$ cat config.mk
export PLATFORM = ihp-sg13g2
export DESIGN_NAME = elevator_scan
export DESIGN_NICKNAME = d
export VERILOG_FILES = /design/src/rtl/elevator_pkg.sv /design/src/rtl/elevator_req_queue.sv /design/src/rtl/elevator_scan.sv
export SDC_FILE = /design/constraint.sdc
export NUM_CORES = 1
export LEC_CHECK = 0
export ABC_CLOCK_PERIOD_IN_PS = 10100
export BUFFER_PORTS_ARGS = -buffer_cell sg13g2_buf_2
export CELL_PAD_IN_SITES_DETAIL_PLACEMENT = 1
export CELL_PAD_IN_SITES_GLOBAL_PLACEMENT = 2
export CORE_ASPECT_RATIO = 1.2
export CORE_MARGIN = 24
export CORE_UTILIZATION = 40
export CTS_CLUSTER_DIAMETER = 150
export CTS_CLUSTER_SIZE = 5
export DETAILED_ROUTE_END_ITERATION = 10
export PLACE_DENSITY = 0.95
export SKIP_LAST_GASP = 1
export SYNTH_ARGS = -nofsm -noshare
export SYNTH_HDL_FRONTEND = slang
export SYNTH_HIERARCHICAL = 1
export SYNTH_SLANG_ARGS = --single-unit
$ cat constraint.sdc
create_clock -name clk -period 10.1 [get_ports clk]
set_clock_uncertainty 0.1 [all_clocks]
set_input_delay 3.03 -clock clk [delete_from_list [all_inputs] [get_ports clk]]
set_output_delay 3.03 -clock clk [all_outputs]
set_load 0.02 [all_outputs]
$ cat src/rtl/elevator_pkg.sv
// Shared encodings for the SCAN elevator controller: actuator codes, door
// feedback codes, service direction and the controller state enum.
package elevator_pkg;

    localparam logic [1:0] ENG_STOP   = 2'b00;
    localparam logic [1:0] ENG_UP     = 2'b01;
    localparam logic [1:0] ENG_DOWN   = 2'b10;

    localparam logic [1:0] DOOR_HOLD  = 2'b00;
    localparam logic [1:0] DOOR_OPEN  = 2'b01;
    localparam logic [1:0] DOOR_CLOSE = 2'b10;

    localparam logic [1:0] SD_TRANSIT = 2'b00;
    localparam logic [1:0] SD_OPEN    = 2'b01;
    localparam logic [1:0] SD_CLOSED  = 2'b10;
    localparam logic [1:0] SD_INVALID = 2'b11;

    localparam logic [1:0] DIR_NONE   = 2'b00;
    localparam logic [1:0] DIR_UP     = 2'b01;
    localparam logic [1:0] DIR_DOWN   = 2'b10;

    typedef enum logic [2:0] {
        ST_IDLE,
        ST_MOVE_UP,
        ST_MOVE_DOWN,
        ST_DOOR_OPENING,
        ST_DOOR_OPEN,
        ST_DOOR_CLOSING,
        ST_FAULT
    } state_t;

endpackage

$ cat src/rtl/elevator_req_queue.sv
// Latched car/hall call registers with per-floor lamps and the above/below/here
// reductions the scheduler needs for a queried floor.
module elevator_req_queue #(
    parameter int unsigned FLOORS  = 8,
    parameter int unsigned LEVEL_W = $clog2(FLOORS)
) (
    input  logic               clk,
    input  logic               reset,
    input  logic [FLOORS-1:0]  btn_in,
    input  logic [FLOORS-1:0]  btn_up_out,
    input  logic [FLOORS-1:0]  btn_down_out,
    input  logic [LEVEL_W-1:0] level,
    input  logic               clr_car,
    input  logic               clr_up,
    input  logic               clr_down,
    output logic [FLOORS-1:0]  req_lamp,
    output logic               req_above,
    output logic               req_below,
    output logic               req_here_car,
    output logic               req_here_up,
    output logic               req_here_down
);

    // No up call exists at the top floor, no down call at the bottom floor.
    localparam logic [FLOORS-1:0] UP_MASK   = {1'b0, {(FLOORS-1){1'b1}}};
    localparam logic [FLOORS-1:0] DOWN_MASK = {{(FLOORS-1){1'b1}}, 1'b0};

    logic [FLOORS-1:0] car_q, up_q, down_q;
    logic [FLOORS-1:0] car_d, up_d, down_d;
    logic [FLOORS-1:0] level_sel;
    logic [FLOORS-1:0] any_req;

    assign level_sel = FLOORS'(1) << level;

    // A press in the same cycle as a clear keeps the call pending.
    always_comb begin
        car_d  = (car_q & ~(level_sel & {FLOORS{clr_car}})) | btn_in;
        up_d   = ((up_q & ~(level_sel & {FLOORS{clr_up}})) | btn_up_out) & UP_MASK;
        down_d = ((down_q & ~(level_sel & {FLOORS{clr_down}})) | btn_down_out) & DOWN_MASK;
    end

    always_ff @(posedge clk) begin
        if (!reset) begin
            car_q    <= '0;
            up_q     <= '0;
            down_q   <= '0;
            req_lamp <= '0;
        end else begin
            car_q    <= car_d;
            up_q     <= up_d;
            down_q   <= down_d;
            req_lamp <= car_d | up_d | down_d;
        end
    end

    assign any_req       = car_q | up_q | down_q;
    assign req_here_car  = |(car_q & level_sel);
    assign req_here_up   = |(up_q & level_sel);
    assign req_here_down = |(down_q & level_sel);

    always_comb begin
        req_above = 1'b0;
        req_below = 1'b0;
        for (int unsigned i = 0; i < FLOORS; i++) begin
            if (LEVEL_W'(i) > level) req_above = req_above | any_req[i];
            if (LEVEL_W'(i) < level) req_below = req_below | any_req[i];
        end
    end

endmodule

$ cat src/rtl/elevator_scan.sv
// Single-car collective-selective (SCAN) elevator controller with door dwell,
// motion watchdog and sticky fault.
module elevator_scan
    import elevator_pkg::*;
#(
    parameter int unsigned FLOORS       = 8,
    parameter int unsigned LEVEL_W      = $clog2(FLOORS),
    parameter int unsigned DOOR_TIME    = 16,
    parameter int unsigned MOVE_TIMEOUT = 256
) (
    input  logic               clk,
    input  logic               reset,
    input  logic               open_btn,
    input  logic               close_btn,
    input  logic               overload,
    input  logic               sensor_inside,
    input  logic               sensor_up,
    input  logic               sensor_down,
    input  logic [1:0]         sensor_door,
    input  logic [FLOORS-1:0]  btn_in,
    input  logic [FLOORS-1:0]  btn_up_out,
    input  logic [FLOORS-1:0]  btn_down_out,
    output logic [1:0]         engine,
    output logic [1:0]         door,
    output logic [LEVEL_W-1:0] level_display,
    output logic [FLOORS-1:0]  req_lamp,
    output logic [1:0]         dir_ind,
    output logic               fault
);

    localparam int unsigned DWELL_W = $clog2(DOOR_TIME + 1);
    localparam int unsigned MOVE_W  = $clog2(MOVE_TIMEOUT + 1);
    localparam logic [LEVEL_W-1:0] TOP_LEVEL  = LEVEL_W'(FLOORS - 1);
    localparam logic [DWELL_W-1:0] DWELL_LAST = DWELL_W'(DOOR_TIME - 1);
    localparam logic [MOVE_W-1:0]  MOVE_LAST  = MOVE_W'(MOVE_TIMEOUT - 1);

    state_t             state_q, state_d;
    logic [LEVEL_W-1:0] level_d, query_level;
    logic [1:0]         dir_d, engine_d, door_d;
    logic [DWELL_W-1:0] dwell_q, dwell_d;
    logic [MOVE_W-1:0]  move_q, move_d;
    logic               fault_d, fault_event;
    logic               clr_car, clr_up, clr_down;
    logic               req_above, req_below;
    logic               req_here_car, req_here_up, req_here_down;

    elevator_req_queue #(
        .FLOORS (FLOORS),
        .LEVEL_W(LEVEL_W)
    ) u_req_queue (
        .clk          (clk),
        .reset        (reset),
        .btn_in       (btn_in),
        .btn_up_out   (btn_up_out),
        .btn_down_out (btn_down_out),
        .level        (query_level),
        .clr_car      (clr_car),
        .clr_up       (clr_up),
        .clr_down     (clr_down),
        .req_lamp     (req_lamp),
        .req_above    (req_above),
        .req_below    (req_below),
        .req_here_car (req_here_car),
        .req_here_up  (req_here_up),
        .req_here_down(req_here_down)
    );

    // While moving, the stop decision looks at the floor being arrived at.
    always_comb begin
        query_level = level_display;
        if (state_q == ST_MOVE_UP && sensor_up) begin
            query_level = level_display + LEVEL_W'(1);
        end else if (state_q == ST_MOVE_DOWN && sensor_down) begin
            query_level = level_display - LEVEL_W'(1);
        end
    end

    assign fault_event = (sensor_up && sensor_down)
                      || (sensor_up && (engine != ENG_UP || level_display == TOP_LEVEL))
                      || (sensor_down && (engine != ENG_DOWN || level_display == '0))
                      || (sensor_door == SD_INVALID);

    // Next-state, service-direction, timer and call-clear logic.
    always_comb begin
        state_d  = state_q;
        level_d  = level_display;
        dir_d    = dir_ind;
        dwell_d  = dwell_q;
        move_d   = '0;
        fault_d  = fault;
        clr_car  = 1'b0;
        clr_up   = 1'b0;
        clr_down = 1'b0;
        engine_d = ENG_STOP;
        door_d   = DOOR_HOLD;

        if (state_q != ST_FAULT && fault_event) begin
            state_d = ST_FAULT;
            fault_d = 1'b1;
        end else begin
            case (state_q)
                ST_IDLE: begin
                    if (req_here_car || req_here_up || req_here_down || open_btn) begin
                        state_d = ST_DOOR_OPENING;
                    end else if (dir_ind == DIR_UP && req_above) begin
                        state_d = ST_MOVE_UP;
                    end else if (dir_ind == DIR_DOWN && req_below) begin
                        state_d = ST_MOVE_DOWN;
                    end else if (req_above) begin
                        state_d = ST_MOVE_UP;
                        dir_d   = DIR_UP;
                    end else if (req_below) begin
                        state_d = ST_MOVE_DOWN;
                        dir_d   = DIR_DOWN;
                    end else begin
                        dir_d = DIR_NONE;
                    end
                end
                ST_MOVE_UP: begin
                    if (sensor_up) begin
                        level_d = query_level;
                        if (req_here_car || req_here_up || (req_here_down && !req_above)) begin
                            state_d = ST_DOOR_OPENING;
                        end
                    end else if (move_q == MOVE_LAST) begin
                        state_d = ST_FAULT;
                        fault_d = 1'b1;
                    end else begin
                        move_d = move_q + MOVE_W'(1);
                    end
                end
                ST_MOVE_DOWN: begin
                    if (sensor_down) begin
                        level_d = query_level;
                        if (req_here_car || req_here_down || (req_here_up && !req_below)) begin
                            state_d = ST_DOOR_OPENING;
                        end
                    end else if (move_q == MOVE_LAST) begin
                        state_d = ST_FAULT;
                        fault_d = 1'b1;
                    end else begin
                        move_d = move_q + MOVE_W'(1);
                    end
                end
                ST_DOOR_OPENING: begin
                    dwell_d = '0;
                    if (sensor_door == SD_OPEN) begin
                        state_d = ST_DOOR_OPEN;
                        clr_car = 1'b1;
                        case (dir_ind)
                            DIR_UP: begin
                                clr_up = 1'b1;
                                if (!req_above) begin
                                    dir_d    = DIR_DOWN;
                                    clr_down = 1'b1;
                                end
                            end
                            DIR_DOWN: begin
                                clr_down = 1'b1;
                                if (!req_below) begin
                                    dir_d  = DIR_UP;
                                    clr_up = 1'b1;
                                end
                            end
                            default: begin
                                clr_up   = 1'b1;
                                clr_down = 1'b1;
                            end
                        endcase
                    end
                end
                ST_DOOR_OPEN: begin
                    if (req_here_car || (dir_ind != DIR_DOWN && req_here_up)
                                     || (dir_ind != DIR_UP && req_here_down)) begin
                        clr_car  = 1'b1;
                        clr_up   = (dir_ind != DIR_DOWN);
                        clr_down = (dir_ind != DIR_UP);
                        dwell_d  = '0;
                    end else if (overload) begin
                        dwell_d = '0;
                    end else if (close_btn) begin
                        state_d = ST_DOOR_CLOSING;
                        dwell_d = '0;
                    end else if (sensor_inside) begin
                        dwell_d = '0;
                    end else if (dwell_q == DWELL_LAST) begin
                        state_d = ST_DOOR_CLOSING;
                        dwell_d = '0;
                    end else begin
                        dwell_d = dwell_q + DWELL_W'(1);
                    end
                end
                ST_DOOR_CLOSING: begin
                    if (sensor_inside || open_btn || overload) begin
                        state_d = ST_DOOR_OPENING;
                    end else if (sensor_door == SD_CLOSED) begin
                        state_d = ST_IDLE;
                    end
                end
                ST_FAULT: begin
                    fault_d = 1'b1;
                end
                default: begin
                    state_d = ST_FAULT;
                    fault_d = 1'b1;
                end
            endcase
        end

        case (state_d)
            ST_MOVE_UP:      engine_d = ENG_UP;
            ST_MOVE_DOWN:    engine_d = ENG_DOWN;
            default:         engine_d = ENG_STOP;
        endcase
        case (state_d)
            ST_DOOR_OPENING: door_d = DOOR_OPEN;
            ST_DOOR_CLOSING: door_d = DOOR_CLOSE;
            default:         door_d = DOOR_HOLD;
        endcase
    end

    always_ff @(posedge clk) begin
        if (!reset) begin
            state_q       <= ST_IDLE;
            level_display <= '0;
            dir_ind       <= DIR_NONE;
            dwell_q       <= '0;
            move_q        <= '0;
            engine        <= ENG_STOP;
            door          <= DOOR_HOLD;
            fault         <= 1'b0;
        end else begin
            state_q       <= state_d;
            level_display <= level_d;
            dir_ind       <= dir_d;
            dwell_q       <= dwell_d;
            move_q        <= move_d;
            engine        <= engine_d;
            door          <= door_d;
            fault         <= fault_d;
        end
    end

endmodule

* Word level (Yosys, flattened, before mapping)
Index checks and enable logic that the tools add are counted.
** Storage, ports and cells
- Flip-flop bits (word level) :: 58
- Input port bits :: 34
- Output and inout port bits :: 18
- Word-level logic and storage cells :: 225
** Cells by class
- Add/subtract/negate cells :: 4
- Order comparisons :: 14
- Equality and inequality tests :: 35
- Shift-type cells :: 1
- Mux-type cells :: 82
- Bitwise logic cells :: 33
- Reduce and logical (&&, ||, !) cells :: 43
** Operators by type and width (count)
- 3-bit two-way mux :: 23
- 8-bit bitwise AND :: 6
- 8-bit bitwise OR :: 4
- 1-bit two-way mux :: 31
- 9-bit two-way mux :: 3
- 5-bit two-way mux :: 5
- 8-bit OR reduction :: 3
- 3-bit case mux with 7 select lines :: 1
- 9-bit case mux with 2 select lines :: 1
- 2-bit two-way mux :: 8
- 2-bit != test (second input constant) :: 8
- 8-bit inverter :: 2
- 8-bit by 7-bit bitwise OR with 8-bit output :: 2
- 2-bit case mux with 2 select lines :: 4
- 3-bit == test (second input constant) :: 5
- 1-bit logical OR :: 15
- 7-bit bitwise AND :: 2
- 3-bit by 2-bit == test with 1-bit output (second input constant) :: 4
- 3-bit > comparator (first input constant) :: 4
- 1-bit logical AND :: 12
- 3-bit != test (second input constant) :: 4
- 1-bit bitwise OR :: 12
- 5-bit case mux with 2 select lines :: 1
- 9-bit by 1-bit adder with 9-bit output (second input constant) :: 1
- other kinds (32) :: 51

* Longest topological paths before layout
- Depth in word-level cells :: 29
- Gate-level depth with buffers :: 22
- Mapped depth without buffers :: 19

* Hierarchy
Netlist, hierarchy kept.
** Modules (own cells, without submodules)
- elevator_scan :: times used 1, cells each 209, area each 3167.9 µm², sequential area each 1322.7 µm²
- elevator_req_queue :: times used 1, cells each 189, area each 2901.0 µm², sequential area each 1469.7 µm²

* Worst setup path before layout
Ideal clock, no wire load.
- Kind :: in2reg
- From :: input sensor_up
- To :: register u_req_queue.req_lamp[6]
- Library setup time :: 0.121 ns
- Data arrival time :: 5.198 ns
- Required time :: 9.879 ns
- Slack :: 4.681 ns
- Cell stages on the path :: 18
- Buffers on the path :: 1
- Cell sequence :: inv_1 > nor4_1 > nor2_1 > xnor2_1 > buf_1 > mux2_1 > a22oi_1 > o21ai_1 > inv_1 > o21ai_1 > and2_1 > nand4_1 > a21o_1 > nor2b_1 > inv_1 > o21ai_1 > a21oi_1 > or3_1
** Between the ends
- Elaborated cells on any way between the ends :: 88
- Those cells by class :: 14 x order compare; 1 x shift; 30 x mux; 29 x bitwise; 14 x reduce/logical
** RTL lines
- start, declared :: RTL line elevator_scan.sv:17 : input logic sensor_up,
- 1-bit logical AND :: RTL line elevator_scan.sv:71 : if (state_q == ST_MOVE_UP && sensor_up) begin
- 3-bit two-way mux :: RTL line elevator_scan.sv:71
- net query_level[0] :: RTL line elevator_scan.sv:38 : logic [LEVEL_W-1:0] level_d, query_level;
- 1-bit by 3-bit left shift with 8-bit output :: RTL line elevator_req_queue.sv:33 : assign level_sel = FLOORS'(1) << level;
- 8-bit bitwise AND :: RTL line elevator_req_queue.sv:59 : assign req_here_down = |(down_q & level_sel);
- 8-bit OR reduction :: RTL line elevator_req_queue.sv:59
- net req_here_down :: RTL line elevator_scan.sv:45 : logic req_here_car, req_here_up, req_here_down;
- 1-bit logical AND :: RTL line elevator_scan.sv:174 : || (dir_ind != DIR_UP && req_here_down)) begin
- (+2 left out)
- 1-bit case mux with 2 select lines :: RTL line elevator_scan.sv:101 : case (state_q)
- 1-bit two-way mux :: RTL line elevator_scan.sv:97 : if (state_q != ST_FAULT && fault_event) begin
- net clr_down :: RTL line elevator_scan.sv:43 : logic clr_car, clr_up, clr_down;
- 8-bit bitwise AND :: RTL line elevator_req_queue.sv:39 : down_d = ((down_q & ~(level_sel & {FLOORS{clr_down}})) | btn_down_out) & DOWN_MASK;
- 8-bit inverter :: RTL line elevator_req_queue.sv:39
- 8-bit bitwise AND :: RTL line elevator_req_queue.sv:39
- 8-bit bitwise OR :: RTL line elevator_req_queue.sv:39
- 8-bit bitwise OR :: RTL line elevator_req_queue.sv:52 : req_lamp <= car_d | up_d | down_d;
- end signal, assigned :: RTL line elevator_req_queue.sv:52
- end, declared :: RTL line elevator_req_queue.sv:16 : output logic [FLOORS-1:0] req_lamp,
The timed path passes the listed nets, and every way through them passes these cells.
A chain may end at the register's enable or synchronous reset.

* Final worst setup path
- From :: input sensor_up
- To :: register u_req_queue.req_lamp[6]
** Between the ends
- Elaborated cells on any way between the ends :: 88
- Those cells by class :: 14 x order compare; 1 x shift; 30 x mux; 29 x bitwise; 14 x reduce/logical
** RTL lines
- 1-bit logical AND :: RTL line elevator_scan.sv:71
- 3-bit two-way mux :: RTL line elevator_scan.sv:71
- net query_level[0] :: RTL line elevator_scan.sv:38
- 1-bit by 3-bit left shift with 8-bit output :: RTL line elevator_req_queue.sv:33
- 8-bit bitwise AND :: RTL line elevator_req_queue.sv:57 : assign req_here_car = |(car_q & level_sel);
- 8-bit OR reduction :: RTL line elevator_req_queue.sv:57
- net req_here_car :: RTL line elevator_scan.sv:45
- 1-bit logical OR :: RTL line elevator_scan.sv:173 : if (req_here_car || (dir_ind != DIR_DOWN && req_here_up)
- (+3 left out)
- 1-bit two-way mux :: RTL line elevator_scan.sv:97
- net clr_up :: RTL line elevator_scan.sv:43
- 7-bit bitwise AND :: RTL line elevator_req_queue.sv:38 : up_d = ((up_q & ~(level_sel & {FLOORS{clr_up}})) | btn_up_out) & UP_MASK;
- 7-bit inverter :: RTL line elevator_req_queue.sv:38
- 7-bit bitwise AND :: RTL line elevator_req_queue.sv:38
- 7-bit bitwise OR :: RTL line elevator_req_queue.sv:38
- 8-bit by 7-bit bitwise OR with 8-bit output :: RTL line elevator_req_queue.sv:52
- 8-bit bitwise OR :: RTL line elevator_req_queue.sv:52
The timed path passes the listed nets, and every way through them passes these cells.

==> results summary <==
The fraction of the mapped netlist area in compound gates came out at 0.1518. The number of antenna diodes is 0. Summed over all layers, the global routing overflow is 0. The number of buffers and inverters on the critical path is 5. The top cell types in the final layout, fill and taps aside, are dfrbpq_1, tiehi, buf_2.

The overall routed net length is approximately 13,000 um. The pin slew with the least headroom to its limit came out at 418.2 ps. The number of unique standard cell types used by synthesis came out at 38. The biggest area contributor in the post-synthesis netlist is dfrbpq_1. Sorting the synthesized cells by area gives the leading types as dfrbpq_1, a21oi_1, nor2_1. The static leakage is roughly 450 nW.

Setup repair after global routing left no endpoint under its margin. TritonCTS built the clock tree. Counting every sink on the clock net gives 57.

The data arrival time of the critical path came out at roughly 6000 ps. The remaining antenna violation count came out at 0. The global-route usage over all layers is 0.06357.

In this run the vertical extent of the chip is 182.9 um. The final hold slack is 181.5 ps. OpenSTA, run right after detailed placement, puts the worst setup slack at ~3800 ps. CTS placed an instance of buf_4 at the clock tree root. The power per cell area came out at 80.67 nW/um2. The detailed router placed 3,044 vias in this run. The die width came out at 160.4 um. The fraction of layout instances using a drive strength above 1 is 0.1493. The final-report setup violation count is 0. The run finished, with violations left. The via count of the first global-routing pass was 3,206. The number of hold buffers added after CTS is 0.

The well-tap cell count came out at 0. The total count of hold-check failures in the final report came out at 0. In this design, the critical path's most frequently occurring cell is o21ai_1. The core area came out at ~15,000 um2. The cell count of the worst reg-to-reg path is 19. The first TritonRoute pass finished after 4 iterations. In the synthesized netlist the dominant register cell turns out to be dfrbpq_1.

The sum of internal, switching and leakage power came out at 587.7 uW. The synthesized flop and latch total came out at 57. Across the VDD grid, the largest voltage drop is around 0.002 V. The top-level port count is 52.

Of all nets on the critical path, the largest fanout is 7. The net total in the final layout came out at 558. The number of DRC violations after detailed routing came out at 0. The final reports fail on fanout limit. The clock buffer count from CTS came out at 17.

The summed negative setup slack over all endpoints is 0 ps. By area, the combinational part of the netlist is dominated by simple AND/OR/NAND/NOR gates. The signed area change from the synthesized netlist to the final layout is 20.03%. The least setup slack across all paths after layout came out at 4094 ps. The initial antenna violation count came out at 0. The worst setup path is launched from an input port. The fraction of the cycle the final worst path needs came out at 0.5946. The yosys synthesis warning count is 4. The fraction of the yosys area taken by sequential cells is 0.4601. On the critical path, the stage with the largest delay is an instance of nor2b_1.

The remaining max-slew budget at the tightest pin is 0.8332. In the synthesized netlist, the number of instances is just under 400. The placer's final routability congestion estimate is 0.4981.

For the worst setup path, the data required time is 10,210 ps. The number of placement rows is 35. Of the total synthesized cell area, the portion taken by AND, OR, NAND and NOR gates is 0.2619. The number of max-capacitance violations reported came out at 0. The instance count along the most critical hold path is 2. The full die area came out at 29,350 um2. The starting density of the core came out at 0.4084. The later pin in the worst-skew pair is clocked with a latency of 330 ps. STA classifies the critical path endpoint as a flip-flop. The violation count after the first detailed-routing iteration is 165.

Once detailed placement completed, the half-perimeter wirelength came to 10,590 um. The count of input and output buffers is just under 50. The maximum clock insertion buffer count came out at 2. The family of cells with the greatest summed delay on the critical path is simple AND/OR/NAND/NOR gates. The mux share of post-synthesis cell area is 0.02093. The logic depth of the worst setup path including buffers is 20.

The critical path goes through buf_2, inv_1, nor4_1, nor2_1, xnor2_1, buf_1, buf_1, and2_1, a22oi_1, o21ai_1, nor2_1, o21ai_1, and2_1, nand4_1, a21o_1, nor2b_1, inv_1, o21ai_1, a21oi_1, or3_1. The post-synthesis xor/xnor area fraction is 0.04066. The largest net degree at the start of global routing is 17. The type of the most critical hold path is flip-flop to flip-flop. The first global-routing pass estimated around 21,000 um of wire. In this run the cell area of the synthesized design comes to 6069 um2. The worst setup path is of the input port to flip-flop kind.

The shortest period the worst path allows is 6006 ps. The H-tree depth is 4. The post-CTS setup repair buffer count came out at 0. The CTS clock-pin slew for the worst setup and hold paths came out at 30 ps.

The number of max-slew violations in the final report was 0. The area share of the largest cell type after synthesis is 0.4601. Dividing the detail-routed via count by the number of cells gives 5.754.

After synthesis, the mean cell area works out to 15.25 um2. After detailed routing, the average wire length per cell comes to around 25 um. The max-fanout violation count came out at 1.

The number of gates resized after cts is 0. The top achievable clock speed is around 170 MHz. The biggest cell delay along the critical path came out at ~340 ps.
tightest hold or removal path: cells and delay by family, from the launching register on:
kind	cells	cell delay, ps
simple gates	1	30
flops	1	180
compound gates	1	40
cells in the mapped netlist (2+ instances only):
library cell / instances
a21o_1: 4
a21oi_1: 41
a21oi_2: 2
a221oi_1: 6
a22oi_1: 6
and2_1: 10
and3_1: 5
and4_1: 3
buf_1: 5
buf_2: 4
buf_8: 4
dfrbpq_1: 57
inv_1: 32
inv_2: 3
mux2_1: 7
nand2_1: 19
nand2b_1: 13
nand3_1: 17
nand3b_1: 4
nand4_1: 8
nor2_1: 47
nor2_2: 2
nor2b_1: 10
nor3_1: 14
nor4_1: 4
nor4_2: 2
o21ai_1: 35
or3_1: 7
or4_1: 2
tiehi: 2
xnor2_1: 10
xor2_1: 7
through the flow:
step	instances	area (um2)	util
2_1_floorplan	453	6468	-
3_3_place_gp	505	6855	0.4613
3_5_place_dp	505	6855	0.4613
4_1_cts	529	7285	0.4902
5_1_grt	529	7285	0.4902
6_report	529	7285	0.4902
layout make-up:
cell class / count / area [um2]
clock inverters: 7 / 38.10
tie cells: 57 / 413.7
flip-flops and latches: 57 / 2792
repair buffers: 66 / 567.9
fillers: 1077 / 7575
multi-input cells: 290 / 2885
clock buffers: 17 / 391.9
inverters: 35 / 196.0
worst paths after layout:
path	start	to	slack, ps
worst max register to register	state_q[0]$_SDFF_PN0_	u_req_queue/req_lamp[6]$_SDFF_PN0_	6580
worst min register to register	dwell_q[4]$_SDFFE_PN0P_	dwell_q[4]$_SDFFE_PN0P_	180
worst max-delay path	sensor_up	u_req_queue/req_lamp[6]$_SDFF_PN0_	4090
worst min-delay path	dwell_q[4]$_SDFFE_PN0P_	dwell_q[4]$_SDFFE_PN0P_	180
cell families (layout without fill, tap and decap cells):
group | Yosys count | count (layout)
DFF | 57 | 57
AOI/OAI and AO/OA | 94 | 94
other | 2 | 57
xor gates and xnor gates | 17 | 17
muxes | 7 | 7
buffers and inverters | 49 | 125
and+or+nand+nor | 172 | 172
flip-flops by register name (all words and copies together), names as in the netlist:
name,count
dir_ind,2
door,2
dwell_q,5
engine,2
fault,1
level_display,3
move_q,9
state_q,3
u_req_queue/car_q,8
u_req_queue/down_q,7
u_req_queue/req_lamp,8
u_req_queue/up_q,7
where the power goes:
part           total (mW)  internal [mW]  switching (mW)
combinational      0.0749         0.0281          0.0467
sequential          0.322          0.316         0.00586
clock               0.191          0.121          0.0696
total               0.588          0.465           0.122
metal layers:
layer / GRT usage / routed length [um]
Metal2: 0.1774 / 7775
Metal3: 0.08747 / 5098
Metal4: 0 / 318
Metal5: 0 / 36
Note: power is estimated with default switching activity, not from simulation.
